## src/rtl/uart_cmd_tx.sv

```systemverilog
// ---------------------------------------------------------------------------
// uart_cmd_tx
//   Serialises the 8-bit device command byte onto the UART tx line as 8N1
//   frames. A frame is sent when the byte changes, when the refresh timer
//   expires after a quiet period, or when send_req forces one. Triggers seen
//   while a frame is in flight collapse into a single follow-up frame.
//
//   Optional build macro UART_TX_PARITY_EN: inserts an even-parity bit
//   between the data bits and the stop bit (frame becomes 11 bit times).
//
// Ports
//   sys_clk    in   1  system clock
//   rst        in   1  asynchronous active-low reset
//   data_in    in   8  command byte to transmit
//   send_req   in   1  single-cycle pulse, forces a frame of current data_in
//   tx         out  1  UART serial line, idle high
//   busy       out  1  high from first start-bit cycle to last stop-bit cycle
//   tx_done    out  1  one-cycle pulse in the cycle after the last stop bit
//   frame_cnt  out 16  completed frames, wraps at 16'hFFFF
// ---------------------------------------------------------------------------
module uart_cmd_tx #(
  parameter int unsigned CLKS_PER_BIT   = 10417,
  parameter int unsigned REFRESH_CYCLES = 1000000
) (
  input  logic        sys_clk,
  input  logic        rst,
  input  logic [7:0]  data_in,
  input  logic        send_req,
  output logic        tx,
  output logic        busy,
  output logic        tx_done,
  output logic [15:0] frame_cnt
);

  localparam int unsigned CNT_W = (CLKS_PER_BIT > 1) ? $clog2(CLKS_PER_BIT) : 1;
  localparam int unsigned REF_W = (REFRESH_CYCLES > 1) ? $clog2(REFRESH_CYCLES) : 1;
  localparam logic [CNT_W-1:0] CNT_LAST = CNT_W'(CLKS_PER_BIT - 1);
  localparam logic [REF_W-1:0] REF_LAST = REF_W'(REFRESH_CYCLES - 1);

  // PARITY is only ever entered when the parity build option is enabled.
  typedef enum logic [2:0] {IDLE, START, DATA, PARITY, STOP} state_e;

  state_e            state_q, state_d;
  logic [CNT_W-1:0]  cnt_q, cnt_d;
  logic [2:0]        idx_q, idx_d;
  logic [7:0]        data_q, data_d;
  logic [7:0]        last_sent_q, last_sent_d;
  logic              last_valid_q, last_valid_d;
  logic              pending_q, pending_d;
  logic [REF_W-1:0]  refresh_q, refresh_d;
  logic              tx_q, tx_d;
  logic              done_q, done_d;
  logic [15:0]       frame_cnt_q, frame_cnt_d;

  logic trigger;
  logic bit_end;

  assign bit_end = (cnt_q == CNT_LAST);
  assign trigger = !last_valid_q || (data_in != last_sent_q) ||
                   (refresh_q == REF_LAST) || send_req;

  always_comb begin
    // NOTE: every next-state signal is defaulted first so that no branch can
    // leave one unassigned, which would otherwise infer a latch.
    state_d      = state_q;
    cnt_d        = cnt_q;
    idx_d        = idx_q;
    data_d       = data_q;
    last_sent_d  = last_sent_q;
    last_valid_d = last_valid_q;
    pending_d    = pending_q;
    refresh_d    = refresh_q;
    done_d       = 1'b0;
    frame_cnt_d  = frame_cnt_q;
    tx_d         = 1'b1;

    // Any trigger during a frame is remembered; a data change is compared
    // against last_sent again once the line is idle.
    if (state_q != IDLE && trigger) pending_d = 1'b1;

    unique case (state_q)
      IDLE: begin
        if (trigger || pending_q) begin
          state_d      = START;
          cnt_d        = '0;
          idx_d        = '0;
          data_d       = data_in;
          last_sent_d  = data_in;
          last_valid_d = 1'b1;
          pending_d    = 1'b0;
          refresh_d    = '0;
        end else if (refresh_q != REF_LAST) begin
          refresh_d = refresh_q + 1'b1;
        end
      end
      START: begin
        cnt_d = bit_end ? '0 : cnt_q + 1'b1;
        if (bit_end) begin
          state_d = DATA;
          idx_d   = '0;
        end
      end
      DATA: begin
        cnt_d = bit_end ? '0 : cnt_q + 1'b1;
        if (bit_end) begin
          if (idx_q == 3'd7) begin
            idx_d = '0;
`ifdef UART_TX_PARITY_EN
            state_d = PARITY;
`else
            state_d = STOP;
`endif
          end else begin
            idx_d = idx_q + 1'b1;
          end
        end
      end
      PARITY: begin
        cnt_d = bit_end ? '0 : cnt_q + 1'b1;
        if (bit_end) state_d = STOP;
      end
      STOP: begin
        cnt_d = bit_end ? '0 : cnt_q + 1'b1;
        if (bit_end) begin
          state_d     = IDLE;
          done_d      = 1'b1;
          frame_cnt_d = frame_cnt_q + 16'd1;
        end
      end
      default: state_d = IDLE;
    endcase

    // The line level is decoded from next-state values and registered, so
    // tx changes exactly on the edge that enters each bit and never glitches.
    unique case (state_d)
      START:   tx_d = 1'b0;
      DATA:    tx_d = data_d[idx_d];
      PARITY:  tx_d = ^data_d;
      default: tx_d = 1'b1;
    endcase
  end

  // NOTE: state registers use non-blocking assignments so every flop samples
  // the pre-edge values regardless of statement order.
  always_ff @(posedge sys_clk or negedge rst) begin
    if (!rst) begin
      state_q      <= IDLE;
      cnt_q        <= '0;
      idx_q        <= '0;
      data_q       <= '0;
      last_sent_q  <= 8'h00;
      last_valid_q <= 1'b0;
      pending_q    <= 1'b0;
      refresh_q    <= '0;
      tx_q         <= 1'b1;
      done_q       <= 1'b0;
      frame_cnt_q  <= '0;
    end else begin
      state_q      <= state_d;
      cnt_q        <= cnt_d;
      idx_q        <= idx_d;
      data_q       <= data_d;
      last_sent_q  <= last_sent_d;
      last_valid_q <= last_valid_d;
      pending_q    <= pending_d;
      refresh_q    <= refresh_d;
      tx_q         <= tx_d;
      done_q       <= done_d;
      frame_cnt_q  <= frame_cnt_d;
    end
  end

  assign tx        = tx_q;
  assign busy      = (state_q != IDLE);
  assign tx_done   = done_q;
  assign frame_cnt = frame_cnt_q;

endmodule

```

## config.mk

```make
export PLATFORM = ihp-sg13g2
export DESIGN_NAME = uart_cmd_tx
export DESIGN_NICKNAME = d
export VERILOG_FILES = /design/src/rtl/uart_cmd_tx.sv
export SDC_FILE = /design/constraint.sdc
export NUM_CORES = 1
export LEC_CHECK = 0
export BUFFER_PORTS_ARGS = -buffer_cell sg13g2_buf_2
export CORE_MARGIN = 20
export CORE_UTILIZATION = 55
export CTS_BUF_LIST = sg13g2_buf_8
export DETAILED_ROUTE_END_ITERATION = 16
export GPL_TIMING_DRIVEN = 0
export PLACE_DENSITY = 0.83
export SLEW_MARGIN = 0
export SYNTH_ARGS = -nofsm -noshare
export SYNTH_HDL_FRONTEND = slang
export SYNTH_SLANG_ARGS = --single-unit
export TNS_END_PERCENT = 100
```

## constraint.sdc

```tcl
create_clock -name sys_clk -period 1.7 [get_ports sys_clk]
set_input_delay 0.17 -clock sys_clk [delete_from_list [all_inputs] [get_ports sys_clk]]
set_output_delay 0.17 -clock sys_clk [all_outputs]
set_load 0.05 [all_outputs]
```

==> results of run 1 <==
==> worst register-to-register path, stage delays in order, from the launching register on <==
cell and delay [ns]:
dfrbpq_2 0.21, nor2b_1 0.13, nand4_1 0.14, buf_2 0.12, or3_1 0.16, a221oi_1 0.22, or2_1 0.15, mux2_1 0.17
o21ai_1 0.10, a22oi_1 0.09, o21ai_1 0.11
==> registers in the layout, summed over array words and instances (netlist names) <==
register	cells
state_q	3
tx_done	1
pending_q	1
cnt_q	14
frame_cnt	16
last_valid_q	1
tx	1
refresh_q	20
data_q	8
idx_q	3
last_sent_q	8
==> synth_stat cells <==
cell type,n,share of area [%]
o21ai_1,52,6.4
xnor2_1,32,6.3
inv_1,12,0.88
a22oi_1,4,0.59
buf_2,4,0.49
buf_1,17,1.7
buf_8,3,0.95
nor2b_1,6,0.73
and4_1,8,1.6
nand2b_1,3,0.37
a21o_1,3,0.51
and2_1,14,1.7
a21oi_2,1,0.20
dfrbpq_1,76,50
and3_1,5,0.86
nand3_1,19,2.3
and4_2,1,0.22
nor2_1,21,2.1
xor2_1,10,2.0
or2_1,6,0.73
nand3b_1,6,1.0
mux2_1,18,4.4
nor3_1,12,1.5
a221oi_1,6,1.2
nor4_2,1,0.29
nor4_1,3,0.44
and3_2,3,0.51
nand4_1,8,1.2
or4_1,1,0.20
or3_1,4,0.69
a21oi_1,20,2.4
nand2_1,56,5.5
==> what timing repair did <==
item | 4_1_cts | 5_1_grt
gates resized for setup | 28 | 34
endpoints found under the setup margin | 40 | 32
setup buffers | 33 | 17
pin swaps | 15 | 20
==> cells in the final DEF, fill, tap and decap left out, drive strengths merged <==
cell | Yosys | final
a21o | 3 | 3
dfrbpq | 76 | 76
nand4 | 8 | 8
buf | 24 | 133
a21oi | 21 | 21
or3 | 4 | 4
nand2 | 56 | 56
inv | 12 | 16
and2 | 14 | 14
nand3b | 6 | 6
and4 | 9 | 9
xnor2 | 32 | 32
a22oi | 4 | 4
nor2b | 6 | 6
or2 | 6 | 6
nor3 | 12 | 12
nand2b | 3 | 3
o21ai | 52 | 52
xor2 | 10 | 10
mux2 | 18 | 18
and3 | 8 | 8
nor4 | 4 | 4
a221oi | 6 | 6
nand3 | 19 | 19
nor2 | 21 | 21
or4 | 1 | 1
==> cell type report <==
type / instances / share of cell area (%)
sequential: 76 / 42.8
inverter: 12 / 0.767
multi-input combinational: 323 / 40.2
buffer: 15 / 1.60
timing repair buffer: 101 / 9.79
clock inverter: 4 / 0.249
clock buffer: 17 / 4.58
==> routing by layer <==
| layer | global-route usage [%] | vias to the layer above |
|---|---|---|
| Metal2 | 22.4 | 1645 |
| Metal1 | - | 1797 |
| Metal3 | 12.0 | 174 |
| Metal5 | 0 | - |
| Metal4 | 0.268 | 0 |
==> power groups by stage <==
stage	Combinational (mW)	Clock (mW)	Sequential (mW)
2_1_floorplan	0.0566	0	2.39
3_3_place_gp	0.0987	0	2.40
3_5_place_dp	0.113	0	2.39
4_1_cts	0.115	1.23	2.37
5_1_grt	0.126	1.31	2.38
6_report	0.116	1.22	2.38
==> kinds of logic (layout without fill, tap and decap cells) <==
| kind of cell | Yosys count | after routing | share of synthesized area (%) |
|---|---|---|---|
| xor+xnor | 42 | 42 | 8.23 |
| flops | 76 | 76 | 50.2 |
| mux | 18 | 18 | 4.41 |
| compound gates | 86 | 86 | 11.3 |
| buf+inv | 36 | 149 | 3.99 |
| simple gates | 177 | 177 | 21.9 |
==> path summary, 6_finish.rpt <==
path	start	end	slack [ns]	cells past startpoint
max	cnt_q[5]	tx	-0.03	10
min	data_in[7]	data_q[7]	0.17	2
max reg2reg	cnt_q[5]	tx	-0.03	10
min reg2reg	frame_cnt[12]	frame_cnt[12]	0.29	1
max in group asynchronous	rst	last_sent_q[1]	0.86	5
min in group asynchronous	rst	frame_cnt[5]	0.41	3
==> metrics by stage <==
stage	worst slack [ns]	utilization, %
floorplan	-0.0120	-
global placement	-0.179	58.5
global route	-0.113	66.7
detailed placement	-0.576	59.9
CTS	-0.0129	65.4
finish	-0.0283	66.7
==> summary.md, run 1 <==
| Metric | Value |
|---|---|
| Status | `finished, violations left` |
| Violated checks | `max-fanout violations, negative setup slack` |
| Syn Std Cell Area | `7410 um^2` |
| Final std cells w/o fill | `548` |
| IO Pins | `30` |
| First-pass GRT wire length | `23,000 um` |
| Pre-Repair DR Iteration Count | `4` |
| Largest net degree at the start of global routing | `17` |
| Iter 0 DRT Violations | `312` |
| Via/cell ratio | `6.60` |
| Actual slew at the worst max-slew pin | `0.248 ns` |
| Core area | `13,100 um^2` |
| Seq cells post-synth | `76` |
| Overflow after GRT | `0` |
| Tap cell count | `0` |
| Cell variety after synth | `32` |
| Minimum clock period | `1.73 ns` |
| Starting density of the core | `56.5%` |
| H-tree depth | `4` |
| Length of routed wiring on Metal2 | `7780 um` |
| Final Setup Violations | `1` |
| Max clock buf depth | `2` |
| Die Area | `24,400 um^2` |
| Post-Layout Inst Area | `8750 um^2` |
| Period utilisation layout | `102%` |
| CP Launch Type | `flop` |
| CP max stage delay | `0.22 ns` |
| Hold WC Path Type | `in2reg` |
| Metal4 wire len | `1120 um` |
| Clock latency on the worst-skew pair | `0.23 ns` |
| Post-route ant nets | `0` |
| Number of global-route vias before repair | `3,564` |
| Clock power share | `32.8%` |
| Wire per inst | `27.2 um` |
| Final setup margin | `-0.0283 ns` |
| Worst Setup End Kind | `flop` |
| Final Hold Viols | `0` |
| Fillers | `598` |
| Die width | `156 um` |
| Area Overhead vs Synth | `18.0%` |
| YS warnings | `1` |
| Sw frac | `15.1%` |
| Setup CP Type | `reg2reg` |
| Data required, critical path | `1.80 ns` |
| VDD IR max | `5.75 mV` |
| Antenna violations before repair | `0` |
| DRC | `0` |
| Metal3 wire len | `5980 um` |
| CTS sink count | `76` |
| N_diodes | `0` |
| CP Data Arrival Time | `1.83 ns` |
| Slew HR | `90.1%` |
| Fin Setup TNS | `-0.0283 ns` |
| Inst Count DP | `489` |
| Max-fanout violation count | `1` |
| Syn_nets | `446` |
| Reg area | `3750 um^2` |
| Cell-internal power | `3.15 mW` |
| Nets | `557` |
| CTS Hold Bufs | `0` |
| Share of cells above drive strength 1 | `20.4%` |
| CP max-delay cell | `a221oi_1` |
| Rows | `30` |
| CTS tree | `built` |
| Worst-path cell chain | `nor2b_1 > nand4_1 > buf_2 > or3_1 > a221oi_1 > or2_1 > mux2_1 > o21ai_1 > a22oi_1 > o21ai_1` |
| Buf/Inv on CP | `1` |
| Sequential fraction of the synthesis area | `50.2%` |
| RSZ-0062 raised after global routing | `yes` |
| Most Frequent Cell on Critical Path | `o21ai_1` |
| Buffers on Ports | `29` |
| Final HPWL DP | `10,200 um` |
| Count of pins over their slew limit | `0` |
| Critical-path maximum fanout | `6` |
| Top layer in use | `Metal4` |
| Power share of the combinational group | `3.1%` |
| Placed Area | `7860 um^2` |
| Die Ht | `156 um` |
| Clock Pin Slew Worst Setup and Hold Paths | `0.03 ns` |
| Avg Cell Area, Syn | `17.0 um^2` |
| Share of power burned in registers | `64.1%` |
| Pwr Total | `3.71 mW` |
| Post-Route WL | `14,900 um` |
| Layout Skew | `0.00454 ns` |
| CTS Buf Count | `17` |
| PwrDens | `424 nW/um^2` |
| Clock Tree Root | `buf_8` |
| Max frequency | `579 MHz` |
| Maxcap violations | `0` |
| Total number of vias | `3,616` |
| Worst hold margin | `0.172 ns` |
| GRT Util Overall | `8.34%` |
| Switching power | `0.561 mW` |
| Crit-path leading delay family | `simple AND/OR/NAND/NOR gates` |
| Total leakage power | `336 nW` |
| Multi-input gate area | `3510 um^2` |
| Gpl congestion | `0.480` |
| Cells after synthesis | `435` |
Note: power is estimated with default switching activity, not from simulation.
==> run 2, diff against run 1 <==
--- a/config.mk
+++ b/config.mk
@@ -12,6 +12,7 @@
 export DETAILED_ROUTE_END_ITERATION = 16
 export GPL_TIMING_DRIVEN = 0
 export PLACE_DENSITY = 0.83
+export SKIP_CTS_REPAIR_TIMING = 1
 export SLEW_MARGIN = 0
 export SYNTH_ARGS = -nofsm -noshare
 export SYNTH_HDL_FRONTEND = slang
==> run 2 against run 1 <==
Against the previous run:
- the flow still finishes with violations (max-fanout violations, negative setup slack)
- critical path depth up 1
- non-clock buffer count decreased by 1
- clock power is essentially flat
- via count up 0.94%
- worst setup slack worse by 0.13 ns
- sequential share of layout area increased by 0.16 points
- register-to-register slack lost 0.13 ns
- power hardly changed
- count of clock-buffer cells in the layout unchanged
- worst hold slack lost 0.0011 ns
- fmax shrank 7.1%
- cell area fell by 0.56%
- critical endpoint is now refresh_q[19]
- largest power group unchanged
==> summary.md, run 2 (same netlist as run 1, synthesis figures left out) <==
| Metric | Value |
|---|---|
| CTS tree | `built` |
| Buffers on Ports | `29 (unchanged)` |
| Post-Layout Inst Area | `8700 um^2 (-0.56%)` |
| Total leakage power | `339 nW (+0.89%)` |
| Most common cell after layout, fill and taps aside | `buf_1` |
| Final setup margin | `-0.161 ns (-0.132 ns)` |
| Overflow after GRT | `0 (unchanged)` |
| Wire per inst | `26.2 um (-3.6%)` |
| VDD IR max | `6.56 mV (+14%)` |
| Max FFs per register | `20 (unchanged)` |
| N_diodes | `0 (unchanged)` |
| Core area | `13,100 um^2 (unchanged)` |
| Worst Reg-to-Reg Cells | `11 (+1)` |
| RSZ-0062 raised after global routing | `yes` |
| Die width | `156 um (unchanged)` |
| Area Overhead vs Synth | `17.4%` |
| Final HPWL DP | `10,200 um (unchanged)` |
| GR Util Metal2 | `21.0% (-1.4 points)` |
| Setup WS pre-CTS | `-0.576 ns (unchanged)` |
| Tap cell count | `0 (unchanged)` |
| Clock latency on the worst-skew pair | `0.23 ns (about the same)` |
| Minimum clock period | `1.86 ns (+0.132 ns)` |
| Inst Count DP | `489 (unchanged)` |
| H-tree depth | `4 (unchanged)` |
| Final Hold Viols | `0 (unchanged)` |
| Antenna violations before repair | `0 (unchanged)` |
| Total number of vias | `3,650 (+0.94%)` |
| Violated checks | `max-fanout violations, negative setup slack` |
| Status | `finished, violations left` |
| Most frequent cells in the layout | `buf_1 (72), dfrbpq_1 (67), nand2_1 (53), o21ai_1 (52), buf_2 (36)` |
| GRT Util Overall | `7.96% (-0.38 points)` |
| Gpl congestion | `0.480 (unchanged)` |
| GR Util Metal4 | `0.210% (-0.057 points)` |
| Slew HR | `90.1% (about the same)` |
| CTS Buf Count | `17 (unchanged)` |
| Hold-critical path depth | `2 (unchanged)` |
| Biggest register | `refresh_q` |
| Die Area | `24,400 um^2 (unchanged)` |
| Post-route ant nets | `0 (unchanged)` |
| Max clock buf depth | `2 (unchanged)` |
| Maxcap violations | `0 (unchanged)` |
| Starting density of the core | `56.5% (unchanged)` |
| Final std cells w/o fill | `547 (-0.18%)` |
| Worst Setup End Kind | `flop` |
| Placed Area | `7860 um^2 (unchanged)` |
| Clock Tree Root | `buf_8` |
| Nets | `556 (-0.18%)` |
| Count of pins over their slew limit | `0 (unchanged)` |
| DRC | `0 (unchanged)` |
| Pre-Repair DR Iteration Count | `5 (+1)` |
| Metal3 usage | `11.8% (-0.19 points)` |
| Largest net degree at the start of global routing | `17 (unchanged)` |
| CP Launch Type | `flop` |
| Hold WC Path Type | `in2reg` |
| PwrDens | `427 nW/um^2 (+0.53%)` |
| Via/cell ratio | `6.67 (+1.1%)` |
| CTS sink count | `76 (unchanged)` |
| First-pass GRT wire length | `22,000 um (-4.3%)` |
| Max frequency | `537 MHz (-7.1%)` |
| Critical-path maximum fanout | `5 (-1)` |
| Die Ht | `156 um (unchanged)` |
| Number of global-route vias before repair | `3,438 (-3.5%)` |
| IO Pins | `30 (unchanged)` |
| Post-Route WL | `14,300 um (-3.8%)` |
| Layout Skew | `0.00502 ns (+0.000480 ns)` |
| Data required, critical path | `1.80 ns (about the same)` |
| Layer with the highest usage | `Metal2` |
| Iter 0 DRT Violations | `222 (-29%)` |
| Rows | `30 (unchanged)` |
| Final Setup Violations | `6 (+5)` |
| Period utilisation layout | `109% (+7.8 points)` |
| Actual slew at the worst max-slew pin | `0.247 ns (-0.000786 ns)` |
| Max-fanout violation count | `1 (unchanged)` |
| Setup CP Type | `reg2reg` |
| Clock Pin Slew Worst Setup and Hold Paths | `0.03 ns (about the same)` |
| CP Data Arrival Time | `1.96 ns (+0.13 ns)` |
| Share of cells above drive strength 1 | `17.4% (-3.1 points)` |
run 2: cell types whose count changed in the layout (fill, tap and decap cells not counted), moves of 2 or more:
cell      change
a21oi_2       -3
a21oi_1       +3
buf_8         +2
buf_4         -2
buf_2         -6
dfrbpq_1      +4
buf_1         +5
dfrbpq_2      -4
run 2: area by class of cell:
| class | instances | area, um^2 |
|---|---|---|
| fill | 600 | 4420 |
| sequential | 76 | 3740 |
| multi-input combinational | 323 | 3470 |
| timing repair buffer | 98 | 811 |
| clock buffer | 17 | 401 |
| buffer | 17 | 185 |
| inverter | 12 | 65.3 |
| clock inverter | 4 | 21.8 |
run 2: worst paths after layout:
kind / from / endpoint / slack, ns
setup / recovery: refresh_q[0] / refresh_q[19] / -0.16
setup reg to reg: refresh_q[0] / refresh_q[19] / -0.16
max in group asynchronous: rst / last_sent_q[6] / 0.85
hold reg to reg: frame_cnt[12] / frame_cnt[12] / 0.29
hold / removal: data_in[4] / data_q[4] / 0.17
min in group asynchronous: rst / frame_cnt[5] / 0.41
run 2: report_power, final:
group          internal [mW]  switching (mW)  total [mW]
Clock                  0.734           0.485        1.22
Sequential              2.37         0.00894        2.38
Combinational         0.0481          0.0680       0.116
Total                   3.15           0.562        3.71
run 2: stage by stage:
step | setup TNS [ns] | utilization, % | power [mW] | hold slack, ns
5_1_grt | -1.79 | 66.3 | 3.81 | 0.156
3_5_place_dp | -8.93 | 59.9 | 2.51 | 0.281
6_report | -0.526 | 66.3 | 3.71 | 0.171
4_1_cts | -8.49 | 63.1 | 3.72 | 0.161
2_1_floorplan | -0.0120 | - | 2.45 | 0.266
3_3_place_gp | -2.32 | 58.5 | 2.49 | 0.273
run 2: metal layers:
metal   vias to the layer above  wire, um
Metal4                        4       717
Metal5                        -         8
Metal1                     1798         -
Metal3                      154      5990
Metal2                     1694      7600
run 2: worst max-delay path, cell delays in order, from the launching register on:
cell and delay [ns]:
dfrbpq_2 0.21, nand4_1 0.17, nor4_2 0.26, and4_1 0.23, buf_8 0.08, and3_1 0.14, buf_8 0.08, and4_2 0.17
and3_2 0.17, a21oi_2 0.06, o21ai_1 0.10, o21ai_1 0.07
==> run 3, diff against run 2 <==
--- a/config.mk
+++ b/config.mk
@@ -11,7 +11,7 @@
 export CTS_BUF_LIST = sg13g2_buf_8
 export DETAILED_ROUTE_END_ITERATION = 16
 export GPL_TIMING_DRIVEN = 0
-export PLACE_DENSITY = 0.83
+export PLACE_DENSITY = 0.8
 export SKIP_CTS_REPAIR_TIMING = 1
 export SLEW_MARGIN = 0
 export SYNTH_ARGS = -nofsm -noshare
==> constraint.sdc (replaced) <==
create_clock -name sys_clk -period 2.1 [get_ports sys_clk]
set_input_delay 0.21 -clock sys_clk [delete_from_list [all_inputs] [get_ports sys_clk]]
set_output_delay 0.21 -clock sys_clk [all_outputs]
set_load 0.05 [all_outputs]
==> run 3 against run 2 <==
Against the previous run:
- the run ends with max-fanout violations unresolved
- count of clock-buffer cells in the layout unchanged
- register-to-register slack gained 0.28 ns
- sequential share of layout area is 1.8 points higher
- worst hold slack better by 0.022 ns
- critical endpoint unchanged
- sequential power fell by 19%
- largest power group unchanged
==> summary.md, run 3 (same netlist as run 1, synthesis figures left out) <==
| Metric | Value |
|---|---|
| Final std cells w/o fill | `513 (-6.2%)` |
| Area Overhead vs Synth | `12.2%` |
| CP Launch Type | `flop` |
| CTS sink count | `76 (unchanged)` |
| Actual slew at the worst max-slew pin | `0.478 ns (+0.231 ns)` |
| Period utilisation layout | `94.4% (-15 points)` |
| Clock Pin Slew Worst Setup and Hold Paths | `0.03 ns (about the same)` |
| Share of cells above drive strength 1 | `12.3% (-5.1 points)` |
| Iter 0 DRT Violations | `158 (-29%)` |
| Worst Reg-to-Reg Cells | `11 (unchanged)` |
| Max FFs per register | `20 (unchanged)` |
| Wire per inst | `25.2 um (-3.6%)` |
| Inst Count DP | `488 (-0.20%)` |
| Slew HR | `80.9% (-9.2 points)` |
| Total number of vias | `3,330 (-8.8%)` |
| Max-fanout violation count | `1 (unchanged)` |
| Fin Setup TNS | `0 ns (+0.526 ns)` |
| Biggest register | `refresh_q` |
| Switching power | `0.437 mW (-22%)` |
| Max clock buf depth | `2 (unchanged)` |
| Number of global-route vias before repair | `3,380 (-1.7%)` |
| Buffers on Ports | `29 (unchanged)` |
| Most common cell after layout, fill and taps aside | `dfrbpq_1` |
| Antenna violations before repair | `0 (unchanged)` |
| Count of pins over their slew limit | `0 (unchanged)` |
| Fillers | `644 (+7.3%)` |
| Post-Layout Inst Area | `8310 um^2 (-4.4%)` |
| Gpl congestion | `0.483 (+0.65%)` |
| N_diodes | `0 (unchanged)` |
| DRC | `0 (unchanged)` |
| Violated checks | `max-fanout violations` |
| Status | `finished, violations left` |
| Die width | `156 um (unchanged)` |
| Tap cell count | `0 (unchanged)` |
| Clock latency on the worst-skew pair | `0.22 ns (about the same)` |
| Die Ht | `156 um (unchanged)` |
| IO Pins | `30 (unchanged)` |
| Clock power share | `32.7% (about the same)` |
| H-tree depth | `4 (unchanged)` |
| Final Hold Viols | `0 (unchanged)` |
| Max frequency | `504 MHz (-6.1%)` |
| PwrDens | `359 nW/um^2 (-16%)` |
| Core area | `13,100 um^2 (unchanged)` |
| Post-layout util | `63.4% (-2.9 points)` |
| Worst hold margin | `0.193 ns (+0.0218 ns)` |
| Total leakage power | `352 nW (+3.8%)` |
| Clock Tree Root | `buf_8` |
| Hold WC Path Type | `in2reg` |
| Worst Setup End Kind | `flop` |
| Final HPWL DP | `9780 um (-4.5%)` |
| Power share of the combinational group | `2.9% (-0.2 points)` |
| Share of power burned in registers | `64.4% (+0.4 points)` |
| Nets | `522 (-6.1%)` |
| First-pass GRT wire length | `21,100 um (-4.1%)` |
| Placed Area | `7850 um^2 (about the same)` |
| Via/cell ratio | `6.49 (-2.7%)` |
| CP Data Arrival Time | `2.09 ns (+0.13 ns)` |
| Cell-internal power | `2.55 mW (-19%)` |
| RSZ-0062 raised after global routing | `yes` |
| Final Setup Violations | `0 (-6)` |
| Die Area | `24,400 um^2 (unchanged)` |
| Critical-path maximum fanout | `6 (+1)` |
| Starting density of the core | `56.5% (unchanged)` |
| Setup CP Type | `reg2reg` |
| GRT Util Overall | `7.55% (-0.41 points)` |
| Largest net degree at the start of global routing | `17 (unchanged)` |
| Maxcap violations | `0 (unchanged)` |
| CTS tree | `built` |
| Sw frac | `14.6% (-0.50 points)` |
| Pre-Repair DR Iteration Count | `4 (-1)` |
| Hold-critical path depth | `3 (+1)` |
| Layout Skew | `0.00302 ns (-0.00200 ns)` |
| Minimum clock period | `1.98 ns (+0.122 ns)` |
| Most frequent cells in the layout | `dfrbpq_1 (76), nand2_1 (55), o21ai_1 (52), buf_1 (43), buf_2 (35)` |
| Rows | `30 (unchanged)` |
| Post-Route WL | `12,900 um (-9.6%)` |
| Overflow after GRT | `0 (unchanged)` |
| CTS Buf Count | `17 (unchanged)` |
| Data required, critical path | `2.20 ns (+0.40 ns)` |
| VDD IR max | `15.1 mV (+130%)` |
| Post-route ant nets | `0 (unchanged)` |
## run 3: final cells by class
class                      count  area (um^2)  share of cell area [%]
inverter                      12         65.3                   0.786
sequential                    76         3720                    44.8
buffer                        24          230                    2.77
multi-input combinational    323         3400                    40.9
clock inverter                 4         21.8                   0.262
clock buffer                  17          401                    4.82
timing repair buffer          57          470                    5.65
## run 3: worst max-delay path, stage by stage (launching register included)
cell      delay, ns
dfrbpq_1       0.22
nand4_1        0.18
nor4_2         0.28
and4_1         0.24
buf_8          0.08
and3_1         0.14
buf_8          0.09
and4_2         0.21
and3_2         0.19
a21oi_2        0.07
o21ai_1        0.09
o21ai_1        0.07
## run 3: power groups by stage
stage                     clock network [mW]  logic, mW  registers (mW)
after floorplan                            0     0.0458            1.94
after global placement                     0     0.0799            1.94
after detailed placement                   0     0.0880            1.94
after CTS                              0.987     0.0890            1.92
after global routing                    1.05     0.0978            1.92
final                                  0.975     0.0874            1.92
## run 3: path summary, 6_finish.rpt
check | slack (ns) | start | to
max in group asynchronous | 1.14 | rst | data_q[2]
max reg2reg | 0.12 | refresh_q[2] | refresh_q[19]
max | 0.12 | refresh_q[2] | refresh_q[19]
min in group asynchronous | 0.45 | rst | frame_cnt[4]
min | 0.19 | data_in[6] | data_q[6]
min reg2reg | 0.29 | frame_cnt[11] | frame_cnt[11]
## run 3: stage by stage
stage	setup slack (ns)	total power, mW
final	0.118	2.98
after global routing	-0.000182	3.07
after CTS	0.0543	3.00
after detailed placement	0.0653	2.03
after global placement	0.176	2.02
after floorplan	0.305	1.98
## run 3: metal layers
layer | vias up | wire, um | GRT usage, %
Metal1 | 1726 | - | -
Metal2 | 1501 | 6790 | 19.0
Metal3 | 101 | 5620 | 12.0
Metal4 | 2 | 528 | 0
Metal5 | - | 12 | 0
